File: src/rtl/rps_match_controller_if.sv
// Play button, throw inputs and display-side outputs of the rock-paper-scissors
// match controller, bundled for the controller and its environment.
interface rps_match_controller_if;
   logic       playButton;
   logic [2:0] p1Throw;
   logic [2:0] p2Throw;
   logic [1:0] countdown;
   logic       reveal;
   logic [2:0] p1Latched;
   logic [2:0] p2Latched;
   logic [1:0] roundResult;
   logic [3:0] p1Score;
   logic [3:0] p2Score;
   logic       matchOver;
   logic [1:0] matchWinner;

   modport master (
      output playButton, p1Throw, p2Throw,
      input  countdown, reveal, p1Latched, p2Latched, roundResult,
             p1Score, p2Score, matchOver, matchWinner
   );

   modport slave (
      input  playButton, p1Throw, p2Throw,
      output countdown, reveal, p1Latched, p2Latched, roundResult,
             p1Score, p2Score, matchOver, matchWinner
   );
endinterface

File: src/rtl/rps_match_controller.sv
// Best-of-N rock-paper-scissors sequencer: press detect, three-beat countdown,
// throw sampling and judging, timed reveal, score keeping and match end.
module rps_match_controller #(
   parameter int unsigned WINS_TO_MATCH = 3,
   parameter int unsigned BEAT_CYCLES   = 50000000,
   parameter int unsigned REVEAL_CYCLES = 100000000
) (
   input logic                   clk,
   input logic                   reset,
   rps_match_controller_if.slave bus
);
   localparam int unsigned BW = (BEAT_CYCLES > 1) ? $clog2(BEAT_CYCLES) : 1;
   localparam int unsigned RW = (REVEAL_CYCLES > 1) ? $clog2(REVEAL_CYCLES) : 1;
   localparam logic [BW-1:0] BEAT_LAST   = BW'(BEAT_CYCLES - 1);
   localparam logic [RW-1:0] REVEAL_LAST = RW'(REVEAL_CYCLES - 1);
   localparam logic [3:0]    WIN_TGT     = 4'(WINS_TO_MATCH);

   typedef enum logic [1:0] {IDLE, COUNTDOWN, REVEAL, MATCH_OVER} state_t;

   state_t        state_q, state_d;
   logic          btn_q;
   logic          press_q, press_d;
   logic [1:0]    beat_q, beat_d;
   logic [BW-1:0] beat_cnt_q, beat_cnt_d;
   logic [RW-1:0] reveal_cnt_q, reveal_cnt_d;
   logic [2:0]    p1_lat_q, p1_lat_d, p2_lat_q, p2_lat_d;
   logic [1:0]    result_q, result_d;
   logic [3:0]    p1_score_q, p1_score_d, p2_score_q, p2_score_d;
   logic          match_over_q, match_over_d;
   logic [1:0]    winner_q, winner_d;
   logic [1:0]    round_result;

   function automatic logic [1:0] judge(input logic [2:0] a, input logic [2:0] b);
      logic a_ok, b_ok;
      a_ok = $onehot(a);
      b_ok = $onehot(b);
      if (a_ok && b_ok) begin
         if (a == b) return 2'b11;
         if ((a == 3'b001 && b == 3'b100) || (a == 3'b100 && b == 3'b010) ||
             (a == 3'b010 && b == 3'b001)) return 2'b01;
         return 2'b10;
      end
      if (a_ok) return 2'b01;
      if (b_ok) return 2'b10;
      return 2'b11;
   endfunction

   assign round_result = judge(bus.p1Throw, bus.p2Throw);

   // History resets to 1 so a button held across reset release is not a press.
   // Press pulses are registered only while waiting, so a rise during REVEAL
   // cannot leak into the following IDLE cycle.
   always_ff @(posedge clk) begin
      if (!reset) begin
         state_q      <= IDLE;
         btn_q        <= 1'b1;
         press_q      <= 1'b0;
         beat_q       <= '0;
         beat_cnt_q   <= '0;
         reveal_cnt_q <= '0;
         p1_lat_q     <= '0;
         p2_lat_q     <= '0;
         result_q     <= '0;
         p1_score_q   <= '0;
         p2_score_q   <= '0;
         match_over_q <= 1'b0;
         winner_q     <= '0;
      end else begin
         state_q      <= state_d;
         btn_q        <= bus.playButton;
         press_q      <= press_d;
         beat_q       <= beat_d;
         beat_cnt_q   <= beat_cnt_d;
         reveal_cnt_q <= reveal_cnt_d;
         p1_lat_q     <= p1_lat_d;
         p2_lat_q     <= p2_lat_d;
         result_q     <= result_d;
         p1_score_q   <= p1_score_d;
         p2_score_q   <= p2_score_d;
         match_over_q <= match_over_d;
         winner_q     <= winner_d;
      end
   end

   always_comb begin
      state_d      = state_q;
      press_d      = bus.playButton & ~btn_q & ((state_q == IDLE) | (state_q == MATCH_OVER));
      beat_d       = beat_q;
      beat_cnt_d   = beat_cnt_q;
      reveal_cnt_d = reveal_cnt_q;
      p1_lat_d     = p1_lat_q;
      p2_lat_d     = p2_lat_q;
      result_d     = result_q;
      p1_score_d   = p1_score_q;
      p2_score_d   = p2_score_q;
      match_over_d = match_over_q;
      winner_d     = winner_q;
      unique case (state_q)
         IDLE: begin
            if (press_q) begin
               state_d    = COUNTDOWN;
               beat_d     = 2'd3;
               beat_cnt_d = '0;
            end
         end
         COUNTDOWN: begin
            if (beat_cnt_q == BEAT_LAST) begin
               beat_cnt_d = '0;
               if (beat_q == 2'd1) begin
                  state_d      = REVEAL;
                  beat_d       = '0;
                  reveal_cnt_d = '0;
                  p1_lat_d     = bus.p1Throw;
                  p2_lat_d     = bus.p2Throw;
                  result_d     = round_result;
                  if (round_result == 2'b01 && p1_score_q != WIN_TGT)
                     p1_score_d = p1_score_q + 4'd1;
                  if (round_result == 2'b10 && p2_score_q != WIN_TGT)
                     p2_score_d = p2_score_q + 4'd1;
               end else begin
                  beat_d = beat_q - 2'd1;
               end
            end else begin
               beat_cnt_d = beat_cnt_q + BW'(1);
            end
         end
         REVEAL: begin
            if (reveal_cnt_q == REVEAL_LAST) begin
               if (p1_score_q == WIN_TGT || p2_score_q == WIN_TGT) begin
                  state_d      = MATCH_OVER;
                  match_over_d = 1'b1;
                  winner_d     = (p1_score_q == WIN_TGT) ? 2'b01 : 2'b10;
               end else begin
                  state_d = IDLE;
               end
            end else begin
               reveal_cnt_d = reveal_cnt_q + RW'(1);
            end
         end
         MATCH_OVER: begin
            if (press_q) begin
               state_d      = IDLE;
               p1_lat_d     = '0;
               p2_lat_d     = '0;
               result_d     = '0;
               p1_score_d   = '0;
               p2_score_d   = '0;
               match_over_d = 1'b0;
               winner_d     = '0;
            end
         end
         default: state_d = IDLE;
      endcase
   end

   assign bus.countdown   = beat_q;
   assign bus.reveal      = (state_q == REVEAL);
   assign bus.p1Latched   = p1_lat_q;
   assign bus.p2Latched   = p2_lat_q;
   assign bus.roundResult = result_q;
   assign bus.p1Score     = p1_score_q;
   assign bus.p2Score     = p2_score_q;
   assign bus.matchOver   = match_over_q;
   assign bus.matchWinner = winner_q;
endmodule
File: src/flat_wrapper.sv
// flat-port wrapper written by rule: the top's interface ports become plain ports
module rps_match_controller_flat 
#(
   parameter int unsigned WINS_TO_MATCH = 3,
   parameter int unsigned BEAT_CYCLES   = 50000000,
   parameter int unsigned REVEAL_CYCLES = 100000000
)
  (clk, reset, bus_playButton, bus_p1Throw, bus_p2Throw, bus_countdown, bus_reveal, bus_p1Latched, bus_p2Latched, bus_roundResult, bus_p1Score, bus_p2Score, bus_matchOver, bus_matchWinner);
  rps_match_controller_if bus_i ();
  input logic clk;
  input logic reset;
  input wire logic [$bits(bus_i.playButton)-1:0] bus_playButton;
  input wire logic [$bits(bus_i.p1Throw)-1:0] bus_p1Throw;
  input wire logic [$bits(bus_i.p2Throw)-1:0] bus_p2Throw;
  output wire logic [$bits(bus_i.countdown)-1:0] bus_countdown;
  output wire logic [$bits(bus_i.reveal)-1:0] bus_reveal;
  output wire logic [$bits(bus_i.p1Latched)-1:0] bus_p1Latched;
  output wire logic [$bits(bus_i.p2Latched)-1:0] bus_p2Latched;
  output wire logic [$bits(bus_i.roundResult)-1:0] bus_roundResult;
  output wire logic [$bits(bus_i.p1Score)-1:0] bus_p1Score;
  output wire logic [$bits(bus_i.p2Score)-1:0] bus_p2Score;
  output wire logic [$bits(bus_i.matchOver)-1:0] bus_matchOver;
  output wire logic [$bits(bus_i.matchWinner)-1:0] bus_matchWinner;
  assign bus_i.playButton = bus_playButton;
  assign bus_i.p1Throw = bus_p1Throw;
  assign bus_i.p2Throw = bus_p2Throw;
  assign bus_countdown = bus_i.countdown;
  assign bus_reveal = bus_i.reveal;
  assign bus_p1Latched = bus_i.p1Latched;
  assign bus_p2Latched = bus_i.p2Latched;
  assign bus_roundResult = bus_i.roundResult;
  assign bus_p1Score = bus_i.p1Score;
  assign bus_p2Score = bus_i.p2Score;
  assign bus_matchOver = bus_i.matchOver;
  assign bus_matchWinner = bus_i.matchWinner;
  rps_match_controller #(.WINS_TO_MATCH(WINS_TO_MATCH), .BEAT_CYCLES(BEAT_CYCLES), .REVEAL_CYCLES(REVEAL_CYCLES)) u_core (.clk(clk), .reset(reset), .bus(bus_i));
endmodule
File: config.mk
export PLATFORM = asap7
export DESIGN_NAME = rps_match_controller_flat
export DESIGN_NICKNAME = d
export VERILOG_FILES = /design/src/rtl/rps_match_controller_if.sv /design/src/rtl/rps_match_controller.sv /design/src/flat_wrapper.sv
export SDC_FILE = /design/constraint.sdc
export NUM_CORES = 1
export LEC_CHECK = 0
export ABC_AREA = 1
export BUFFER_PORTS_ARGS = -buffer_cell BUFx4_ASAP7_75t_R
export CORE_ASPECT_RATIO = 1.2
export CORE_MARGIN = 1
export CORE_UTILIZATION = 45
export CORNER = TC
export CTS_CLUSTER_DIAMETER = 20
export DETAILED_ROUTE_END_ITERATION = 8
export GPL_ROUTABILITY_DRIVEN = 0
export GPL_TIMING_DRIVEN = 0
export PLACE_DENSITY = 0.7
export REMOVE_ABC_BUFFERS = 1
export SLEW_MARGIN = 20
export SYNTH_ARGS = -nofsm -noshare
export SYNTH_HDL_FRONTEND = slang
export SYNTH_SLANG_ARGS = --single-unit
File: constraint.sdc
# times in ps, capacitances in fF
create_clock -name clk -period 300 [get_ports clk]
set_input_delay 30 -clock clk [delete_from_list [all_inputs] [get_ports clk]]
set_output_delay 30 -clock clk [all_outputs]
set_load 0.5 [all_outputs]
# Word level (Yosys, flattened, before mapping)
# Cells that the tools add are included.
word_totals:
  ram_bits: 0
  mem_count: 0
  rom_bits: 0
  regBits: 78
  latchBits: 0
classes:
  eq_ne: 30
  n_bitwise: 4
  n_addsub: 9
  div_mod_pow: 0
  n_lt_le_gt_ge: 0
  n_shift: 0
  n_mul: 0
  reduce_logical: 22
  muxes: 66
op_table:
  columns: ["op", "count"]
  rows:
  - ["2-to-1 mux 27 bit", 3]
  - ["case mux 27 bit (2 select lines)", 1]
  - ["2-to-1 mux 26 bit", 2]
  - ["case mux 26 bit (2 select lines)", 1]
  - ["2-to-1 mux 2 bit", 24]
  - ["2-to-1 mux 4 bit", 7]
  - ["adder 27 x 1 -> 27 bit, second input constant", 1]
  - ["== test 27 bit, second input constant", 1]
  - ["adder 26 x 1 -> 26 bit, second input constant", 1]
  - ["== test 26 bit, second input constant", 1]
  - ["!= test 2 x 1 -> 1 bit, second input constant", 8]
  - ["case mux 4 bit (2 select lines)", 2]
  - ["2-to-1 mux 3 bit", 5]
  - ["AND reduction 5 bit", 3]
  - ["2-to-1 mux 1 bit", 14]
  - ["case mux 2 bit (2 select lines)", 3]
  - ["case mux 3 bit (2 select lines)", 2]
  - ["AND reduction 4 bit", 3]
  - ["== test 2 x 1 -> 1 bit, second input constant", 5]
  - ["adder 4 x 1 -> 4 bit, second input constant", 2]
  - ["== test 4 x 2 -> 1 bit, second input constant", 2]
  - ["!= test 4 x 2 -> 1 bit, second input constant", 2]
  - ["case mux 2 bit (4 select lines)", 1]
  - ["nonzero test 2 bit", 4]
  - ["other kinds (18)", 33]

# Longest topological paths before layout
# Gate-level depths: netlist (run 1).
logic_depth:
  word_depth: 21
  ltp_mapped: 11

# Worst setup path before layout (run 1)
# No wires, ideal clock.
synth_path:
  path_type: "register -> register"
  startpoint: "reg u_core.reveal_cnt_q[0]"
  endpoint: "reg u_core.reveal_cnt_q[18]"
  period_less_slack_ps: 322.6
  setup_time_ps: 20.8
  stages_incl_launch_ff: 10
  t_required_ps: 279.2
  arrival_time_ps: 301.8
  path_slack_ps: -22.6
  path_cell_list: "DFFHQNx1 NOR2x2 NAND2x2 NOR2x2 NAND2x1 NOR2x1 NAND2x2 NOR2x1 OR3x1 AOI21x1"
synth_between:
  elab_chain_cells: 3
synth_rtl:
  columns: ["element", "line", "text"]
  rows:
  - ["start: declaration", "rps_match_controller.sv:25", "logic [RW-1:0] reveal_cnt_q, reveal_cnt_d;"]
  - ["start signal: assignment", "rps_match_controller.sv:74", "reveal_cnt_q <= reveal_cnt_d;"]
  - ["adder 27 x 1 -> 27 bit / == test 27 bit (equally long branches)", "rps_match_controller.sv:137, rps_match_controller.sv:128", null]
  - ["2-to-1 mux 27 bit / != test 2 bit (equally long branches)", null, null]
  - ["case mux 27 bit (2 select lines) / AND reduction 4 bit (equally long branches)", null, null]
# Parallel ways exist; a longest one is shown, timed or not. The select of a mux whose other input is x is not followed.
# A chain may end at the register's enable or synchronous reset.

# Final worst setup path (run 1)
layout_path:
  startpoint: "reg u_core.reveal_cnt_q[3]"
  endpoint: "reg u_core.reveal_cnt_q[22]"
# Same word-level chain as after synthesis.

==> results of run 1 <==
==> stage by stage <==
step                setup WS, ps  hold WS (ps)  instances  utilization
finish                     -1.69          13.2        831        0.550
global route               -13.5          8.63        831        0.550
CTS                        -4.05          11.6        802        0.532
detailed placement          -187          54.8        751        0.493
global placement            -238          54.7        747        0.487
floorplan                   -144          32.5        615            -
==> worst max-delay path by stage <==
stage | start | end | slack (ps)
after floorplan | u_core.state_q[0] | u_core.reveal_cnt_q[22] | -144
after global placement | u_core.state_q[0] | u_core.reveal_cnt_q[22] | -238
after detailed placement | u_core.state_q[0] | u_core.reveal_cnt_q[15] | -187
after CTS | u_core.reveal_cnt_q[0] | u_core.reveal_cnt_q[22] | -4
after global routing | u_core.reveal_cnt_q[0] | u_core.reveal_cnt_q[20] | -13
final | u_core.reveal_cnt_q[3] | u_core.reveal_cnt_q[22] | -2
==> power groups by stage <==
stage | combinational, mW | clock (mW) | sequential (mW)
4_1_cts | 0.389 | 0.207 | 0.334
3_3_place_gp | 0.276 | 0 | 0.350
5_1_grt | 0.415 | 0.217 | 0.335
2_1_floorplan | 0.226 | 0 | 0.349
3_5_place_dp | 0.297 | 0 | 0.350
6_report | 0.400 | 0.205 | 0.335
==> layout make-up <==
cell class	instances	area, sq um
flip-flops and latches	78	22.8
fillers	826	72.2
clock buffers	14	1.59
well taps	102	2.97
inverters	97	4.56
repair buffers	98	10.3
multi-input cells	441	46.0
clock inverters	1	0.117
==> placed cells by master, fill, tap and decap left out, types with 25 or more instances in the layout <==
master / count
OAI21x1: 36
INVx1: 83
BUFx3: 54
BUFx4: 39
AOI21x1: 45
AO21x1: 25
NOR2x1: 74
DFFHQNx1: 76
NAND2x1: 64
AND3x1: 37
OA21x2: 31
==> timing repair <==
action | CTS | global route
pin swaps | 15 | 13
resized for setup | 36 | 12
cloned | 2 | 0
setup buffers | 33 | 30
hold endpoints to repair | 2 | 0
hold buffers | 1 | 0
setup endpoints to repair | 69 | 52
==> registers in the layout (all words and copies together) (netlist names) <==
signal                  cells
u_core.reveal_cnt_q        27
u_core.beat_cnt_q          26
u_core.bus.p1Score          4
u_core.bus.p2Score          4
u_core.bus.p1Latched        3
u_core.bus.p2Latched        3
u_core.bus.countdown        2
u_core.bus.matchWinner      2
u_core.bus.roundResult      2
u_core.state_q              2
u_core.btn_q                1
u_core.bus.matchOver        1
u_core.press_q              1
==> critical path: cells and delay by family, from the launching register on <==
kind | cells | cell delay [ps]
simple gates | 6 | 111
compound gates | 3 | 49
buf+inv | 3 | 57
flops | 1 | 64
==> metal layers <==
metal | global-route usage | wire length [um] | share of wire
M4 | 0.0132 | 76 | 0.051
M5 | 0.0300 | 44 | 0.030
M6 | 0 | 0 | 0
M2 | 0.172 | 551 | 0.37
M3 | 0.182 | 806 | 0.55
M7 | 0 | 0 | 0
==> logic make-up (layout without fill, tap and decap cells) <==
| kind of cell | after synthesis | in the layout | share of synthesized area |
|---|---|---|---|
| and+or+nand+nor | 277 | 277 | 0.360 |
| AOI/OAI and AO/OA | 150 | 151 | 0.224 |
| buffers and inverters | 119 | 210 | 0.0803 |
| DFF | 78 | 78 | 0.308 |
| xor gates and xnor gates | 13 | 13 | 0.0282 |
==> out/metrics.yaml, run 1 <==
status:
  status: "finished with violations"
  violations: "negative setup slack"
clock_network:
  cts-root-buf: "BUFx4"
  clk_pin_slew_ps: 24
  htree_levels: 3
  insertion_delay_ps: 65
  cts.sink_count: 78
  cts_tree: "built"
  clockBufferDepth: 2
  cts_made_buffers: 9
logic_synthesis:
  ys_warn_count: 1
  syn_area_per_cell_sq_um: 0.116
  ys.flop_type: "DFFHQNx1"
  synth_cell_types: 30
  synth_cells: 637
  yosysTopAreaCell: "DFFHQNx1"
  ys_ff_latch: 78
  yosysMostFrequentCell: "INVx1"
  ys_seq_area_frac: 0.308
  yosysTopAreaCellShare: 0.308
  synth_area_leaders: "DFFHQNx1 (31%), NOR2x1 (9.5%), NAND2x1 (7.9%)"
  synth-async-reset-ratio: 0
  netlist_area_sq_um: 73.9
  synth_common_cells: "INVx1 (95), NOR2x1 (80), DFFHQNx1 (78), NAND2x1 (67), AOI21x1 (45)"
power_and_ir_drop:
  power.total_mw: 0.940
  pwr-share-seq: 0.356
  power_frac_comb: 0.426
  intPower_mw: 0.573
  clock_power_share: 0.218
  power_density_nw_per_um2: 10600
  irDropWorstVdd_mv: 4.01
  p_leak_nw: 89.5
  p_switching_mw: 0.367
  p_sw_frac: 0.391
drt:
  drt_iter0_drc: 77
  ant_nets: 0
  wl_per_cell_um: 1.78
  routed_wl_mm: 1.48
  drc_errors: 0
  vias: 5528
  dr.pass1.iters: 3
  vias_per_cell: 6.65
placed_design:
  io_buffers: 30
  placed_area_sq_um: 79.2
  place_hpwl_mm: 1.02
worst_hold_path:
  whs_endpoint: "u_core.btn_q"
  hold_start: "bus_playButton"
  hold_depth: 3
  worstHoldPathType: "primary input to flip-flop"
sta:
  slew_violations: 0
  hold_viol_final: 0
  slew_headroom: 0.674
  rsz0062_at_grt: "yes"
  tns_ps: -2.56
  setup_viol: 2
  finClkSkew_ps: 4.30
  fmax_mhz: 3310
  finalCritPeriodShare: 1.01
  tightest_slew_ps: 104
  fin_ws_ps: -1.69
  layout_min_cycle_time_ps: 302
die:
  placementRows: 51
  io_pins: 31
  core_sq_um: 161
  die_area_sq_um: 220
  die_w_um: 13.7
  die_h_um: 16.0
  start_util: 0.460
setup_path:
  cp-end-kind: "flip-flop"
  r2r-start: "u_core.reveal_cnt_q[3]"
  crit_chain: "NOR2x1 -> NAND2x2 -> NOR2x2 -> NAND3x1 -> OAI21x1 -> NAND2x2 -> AOI21x1 -> BUFx6f -> BUFx12f -> INVx8 -> NAND2x1 -> AOI21x1"
  crit_type: "flip-flop to flip-flop"
  r2r_end: "u_core.reveal_cnt_q[22]"
  critPathMaxStageDelay_ps: 64
  slowest_stage: "DFFHQNx1"
  cp_data_arrival_time_ps: 354
  worst_setup_path_start_kind: "flip-flop"
  path_max_fanout: 8
  crit_required_ps: 352
  reg2reg_depth: 12
  reg2reg_slack_ps: -2
global_route:
  grt_max_degree: 35
  grt_remaining_overflow: 0
  grt_pass1_vias: 5207
  track_usage: 0.0823
  grt_first_pass_wirelength_mm: 2.39
cells_and_area:
  layout-drive-gt1-share: 0.306
  syn2layout_area_growth_pct: 19.6
  antennaDiodeCount: 0
  layout.nets: 734
  final_area_sq_um: 88.4
run:
  cap_violations: 0
(Power assumes the default switching activity.)
==> inputs of run 2 (changes only) <==
--- a/config.mk
+++ b/config.mk
@@ -15,7 +15,7 @@
 export DETAILED_ROUTE_END_ITERATION = 8
 export GPL_ROUTABILITY_DRIVEN = 0
 export GPL_TIMING_DRIVEN = 0
-export PLACE_DENSITY = 0.7
+export PLACE_DENSITY = 0.68
 export REMOVE_ABC_BUFFERS = 1
 export SLEW_MARGIN = 20
 export SYNTH_ARGS = -nofsm -noshare
==> constraint.sdc (replaced) <==
# times in ps, capacitances in fF
create_clock -name clk -period 380 [get_ports clk]
set_input_delay 38 -clock clk [delete_from_list [all_inputs] [get_ports clk]]
set_output_delay 38 -clock clk [all_outputs]
set_load 0.5 [all_outputs]
==> run 2 against run 1 <==
The flow now finishes without violations. Worst setup slack better by 28 ps. Combinational power fell by 37%. Total power shrank 24%. Clock-buffer cell count is 1 lower. Clock power down 4%. Register-to-register slack better by 28 ps. Sequential power is 20% lower. Worst hold slack better by 6.7 ps. Critical path depth is 4 lower. Maximum frequency decreased by 15%. Die area unchanged. Sequential share of layout area increased by 1.8 points. Critical path type unchanged.
==> out/metrics.yaml, run 2 (same netlist as run 1, synthesis figures left out) <==
status:
  status: "complete, no violations"
run:
  cap_violations: 0  # unchanged
cells_and_area:
  syn2layout_area_growth_pct: 11.6
  fin_util: 0.514  # -0.0367
  final_common_cell: "INVx1"
  fin_cells: 774  # -6.9%
  reg_top3: "u_core.reveal_cnt_q x27, u_core.beat_cnt_q x26"
  regMostFlops: "u_core.reveal_cnt_q"
  final_area_sq_um: 82.5  # -6.7%
  largest_register_ff_count: 27  # unchanged
  layout-drive-gt1-share: 0.217  # -0.0886
  layout.nets: 676  # -7.9%
  antennaDiodeCount: 0  # unchanged
  layout_common_cells: "INVx1 (93), NOR2x1 (77), DFFHQNx1 (77)"
power_and_ir_drop:
  intPower_mw: 0.441  # -23%
  p_switching_mw: 0.276  # -25%
  irDropWorstVdd_mv: 2.87  # -28%
  clock_power_share: 0.274  # +0.056
  pwr-share-seq: 0.373  # +0.017
  power_density_nw_per_um2: 8690  # -18%
  power_frac_comb: 0.353  # -0.073
  p_sw_frac: 0.385  # -0.00538
  p_leak_nw: 75.4  # -16%
sta:
  slew_violations: 0  # unchanged
  tns_ps: 0  # +2.56 ps
  rsz0062_at_grt: "no"
  slew_headroom: 0.596  # -0.0782
  finClkSkew_ps: 4.53  # +0.230 ps
  finalCritPeriodShare: 0.930  # -0.0755
  layout_min_cycle_time_ps: 353  # +51.8 ps
  fmax_mhz: 2830  # -15%
  tightest_slew_ps: 129  # +25.0 ps
  hold_viol_final: 0  # unchanged
  setup_viol: 0  # -2
die:
  start_util: 0.460  # unchanged
  die_h_um: 16.0  # unchanged
  placementRows: 51  # unchanged
  die_area_sq_um: 220  # unchanged
  die_w_um: 13.7  # unchanged
  core_sq_um: 161  # unchanged
  io_pins: 31  # unchanged
global_route:
  track_usage: 0.0784  # -0.00397
  grt_remaining_overflow: 0  # unchanged
  grt_pass1_vias: 5181  # -0.50%
  grt_first_pass_wirelength_mm: 2.28  # -4.5%
  grt_max_degree: 35  # unchanged
setup_path:
  worst_setup_path_start_kind: "flip-flop"
  cp-end-kind: "flip-flop"
  crit_required_ps: 441  # +89 ps
  crit_type: "flip-flop to flip-flop"
  path_max_fanout: 11  # +3
  cp_data_arrival_time_ps: 414  # +60 ps
placed_design:
  placed_cells: 752  # +0.13%
  io_buffers: 30  # unchanged
  placed_area_sq_um: 79.3  # +0.18%
  place_hpwl_mm: 1.03  # +1.1%
clock_network:
  cts.sink_count: 78  # unchanged
  clk_pin_slew_ps: 26  # about the same
  htree_levels: 3  # unchanged
  cts_tree: "built"
  insertion_delay_ps: 65  # about the same
  cts-root-buf: "BUFx4"
  cts_made_buffers: 9  # unchanged
  clockBufferDepth: 2  # unchanged
drt:
  ant_nets: 0  # unchanged
  drt_iter0_drc: 69  # -10%
  vias_per_cell: 6.78  # +1.9%
  routed_wl_mm: 1.38  # -7.0%
  vias: 5245  # -5.1%
  wl_per_cell_um: 1.78  # -0.12%
  drc_errors: 0  # unchanged
  dr.pass1.iters: 3  # unchanged
worst_hold_path:
  worstHoldPathType: "primary input to flip-flop"
[run 2: changes by cell type in the layout (fill, tap and decap cells not counted), moves of 2 or more]
cell | before | now
AND2x2 | 22 | 24
INVx5 | 0 | 2
NOR2x1 | 74 | 77
AND2x4 | 2 | 0
BUFx12f | 4 | 1
NAND2x2 | 6 | 3
BUFx3 | 54 | 4
NOR2x2 | 8 | 5
NAND2x1 | 64 | 67
INVx1 | 83 | 93
INVx2 | 12 | 4
BUFx4f | 6 | 1
BUFx6f | 6 | 3
[run 2: worst max-delay path, stage by stage, from the launching register on]
cell      delay [ps]
DFFHQNx1          64
NOR2x1            28
AND2x2            30
AND4x1            37
NAND3x1           26
OAI21x1           69
INVx1             52
OAI21x1           27
AOI21x1           14
[run 2: worst paths after layout]
path / from / slack, ps / cells after the start / to
setup reg to reg: u_core.beat_cnt_q[0] / 27 / 8 / u_core.bus.p2Score[3]
hold reg to reg: u_core.btn_q / 53 / 1 / u_core.press_q
hold / removal: bus_playButton / 20 / 3 / u_core.btn_q
setup / recovery: u_core.beat_cnt_q[0] / 27 / 8 / u_core.bus.p2Score[3]
[run 2: through the flow]
step	power, mW	worst slack [ps]	hold slack, ps
detailed placement	0.517	-77.6	53.8
floorplan	0.454	-64.2	40.5
global route	0.740	11.9	15.8
CTS	0.718	6.36	17.3
global placement	0.495	-152	53.6
finish	0.717	26.5	19.9
[run 2: area by class of cell]
class,instances,area (sq um)
clock buffers,13,1.88
repair buffers,40,4.51
multi-input cells,441,45.5
fillers,848,78.1
clock inverters,3,0.554
inverters,97,4.30
flip-flops and latches,78,22.8
well taps,102,2.97
[run 2: power groups by stage]
stage          clock network (mW)  logic [mW]  registers [mW]
3_3_place_gp                    0       0.219           0.276
6_report                    0.197       0.253           0.267
4_1_cts                     0.199       0.253           0.266
2_1_floorplan                   0       0.178           0.276
3_5_place_dp                    0       0.241           0.277
5_1_grt                     0.206       0.266           0.268
[run 2: per-layer routing]
layer  share of wire  track usage  wire length, um
M6                 0            0                0
M2              0.39        0.161              530
M5             0.027       0.0252               37
M3              0.55        0.178              750
M4             0.041       0.0128               57
M7                 0            0                0
[run 2: what timing repair did]
action | CTS | global route
hold buffers | 1 | 0
cloned | 1 | 0
hold endpoints to repair | 1 | 0
setup buffers | 4 | 0
resized for setup | 2 | 4
pin swaps | 1 | 0
endpoints found under the setup margin | 38 | 9
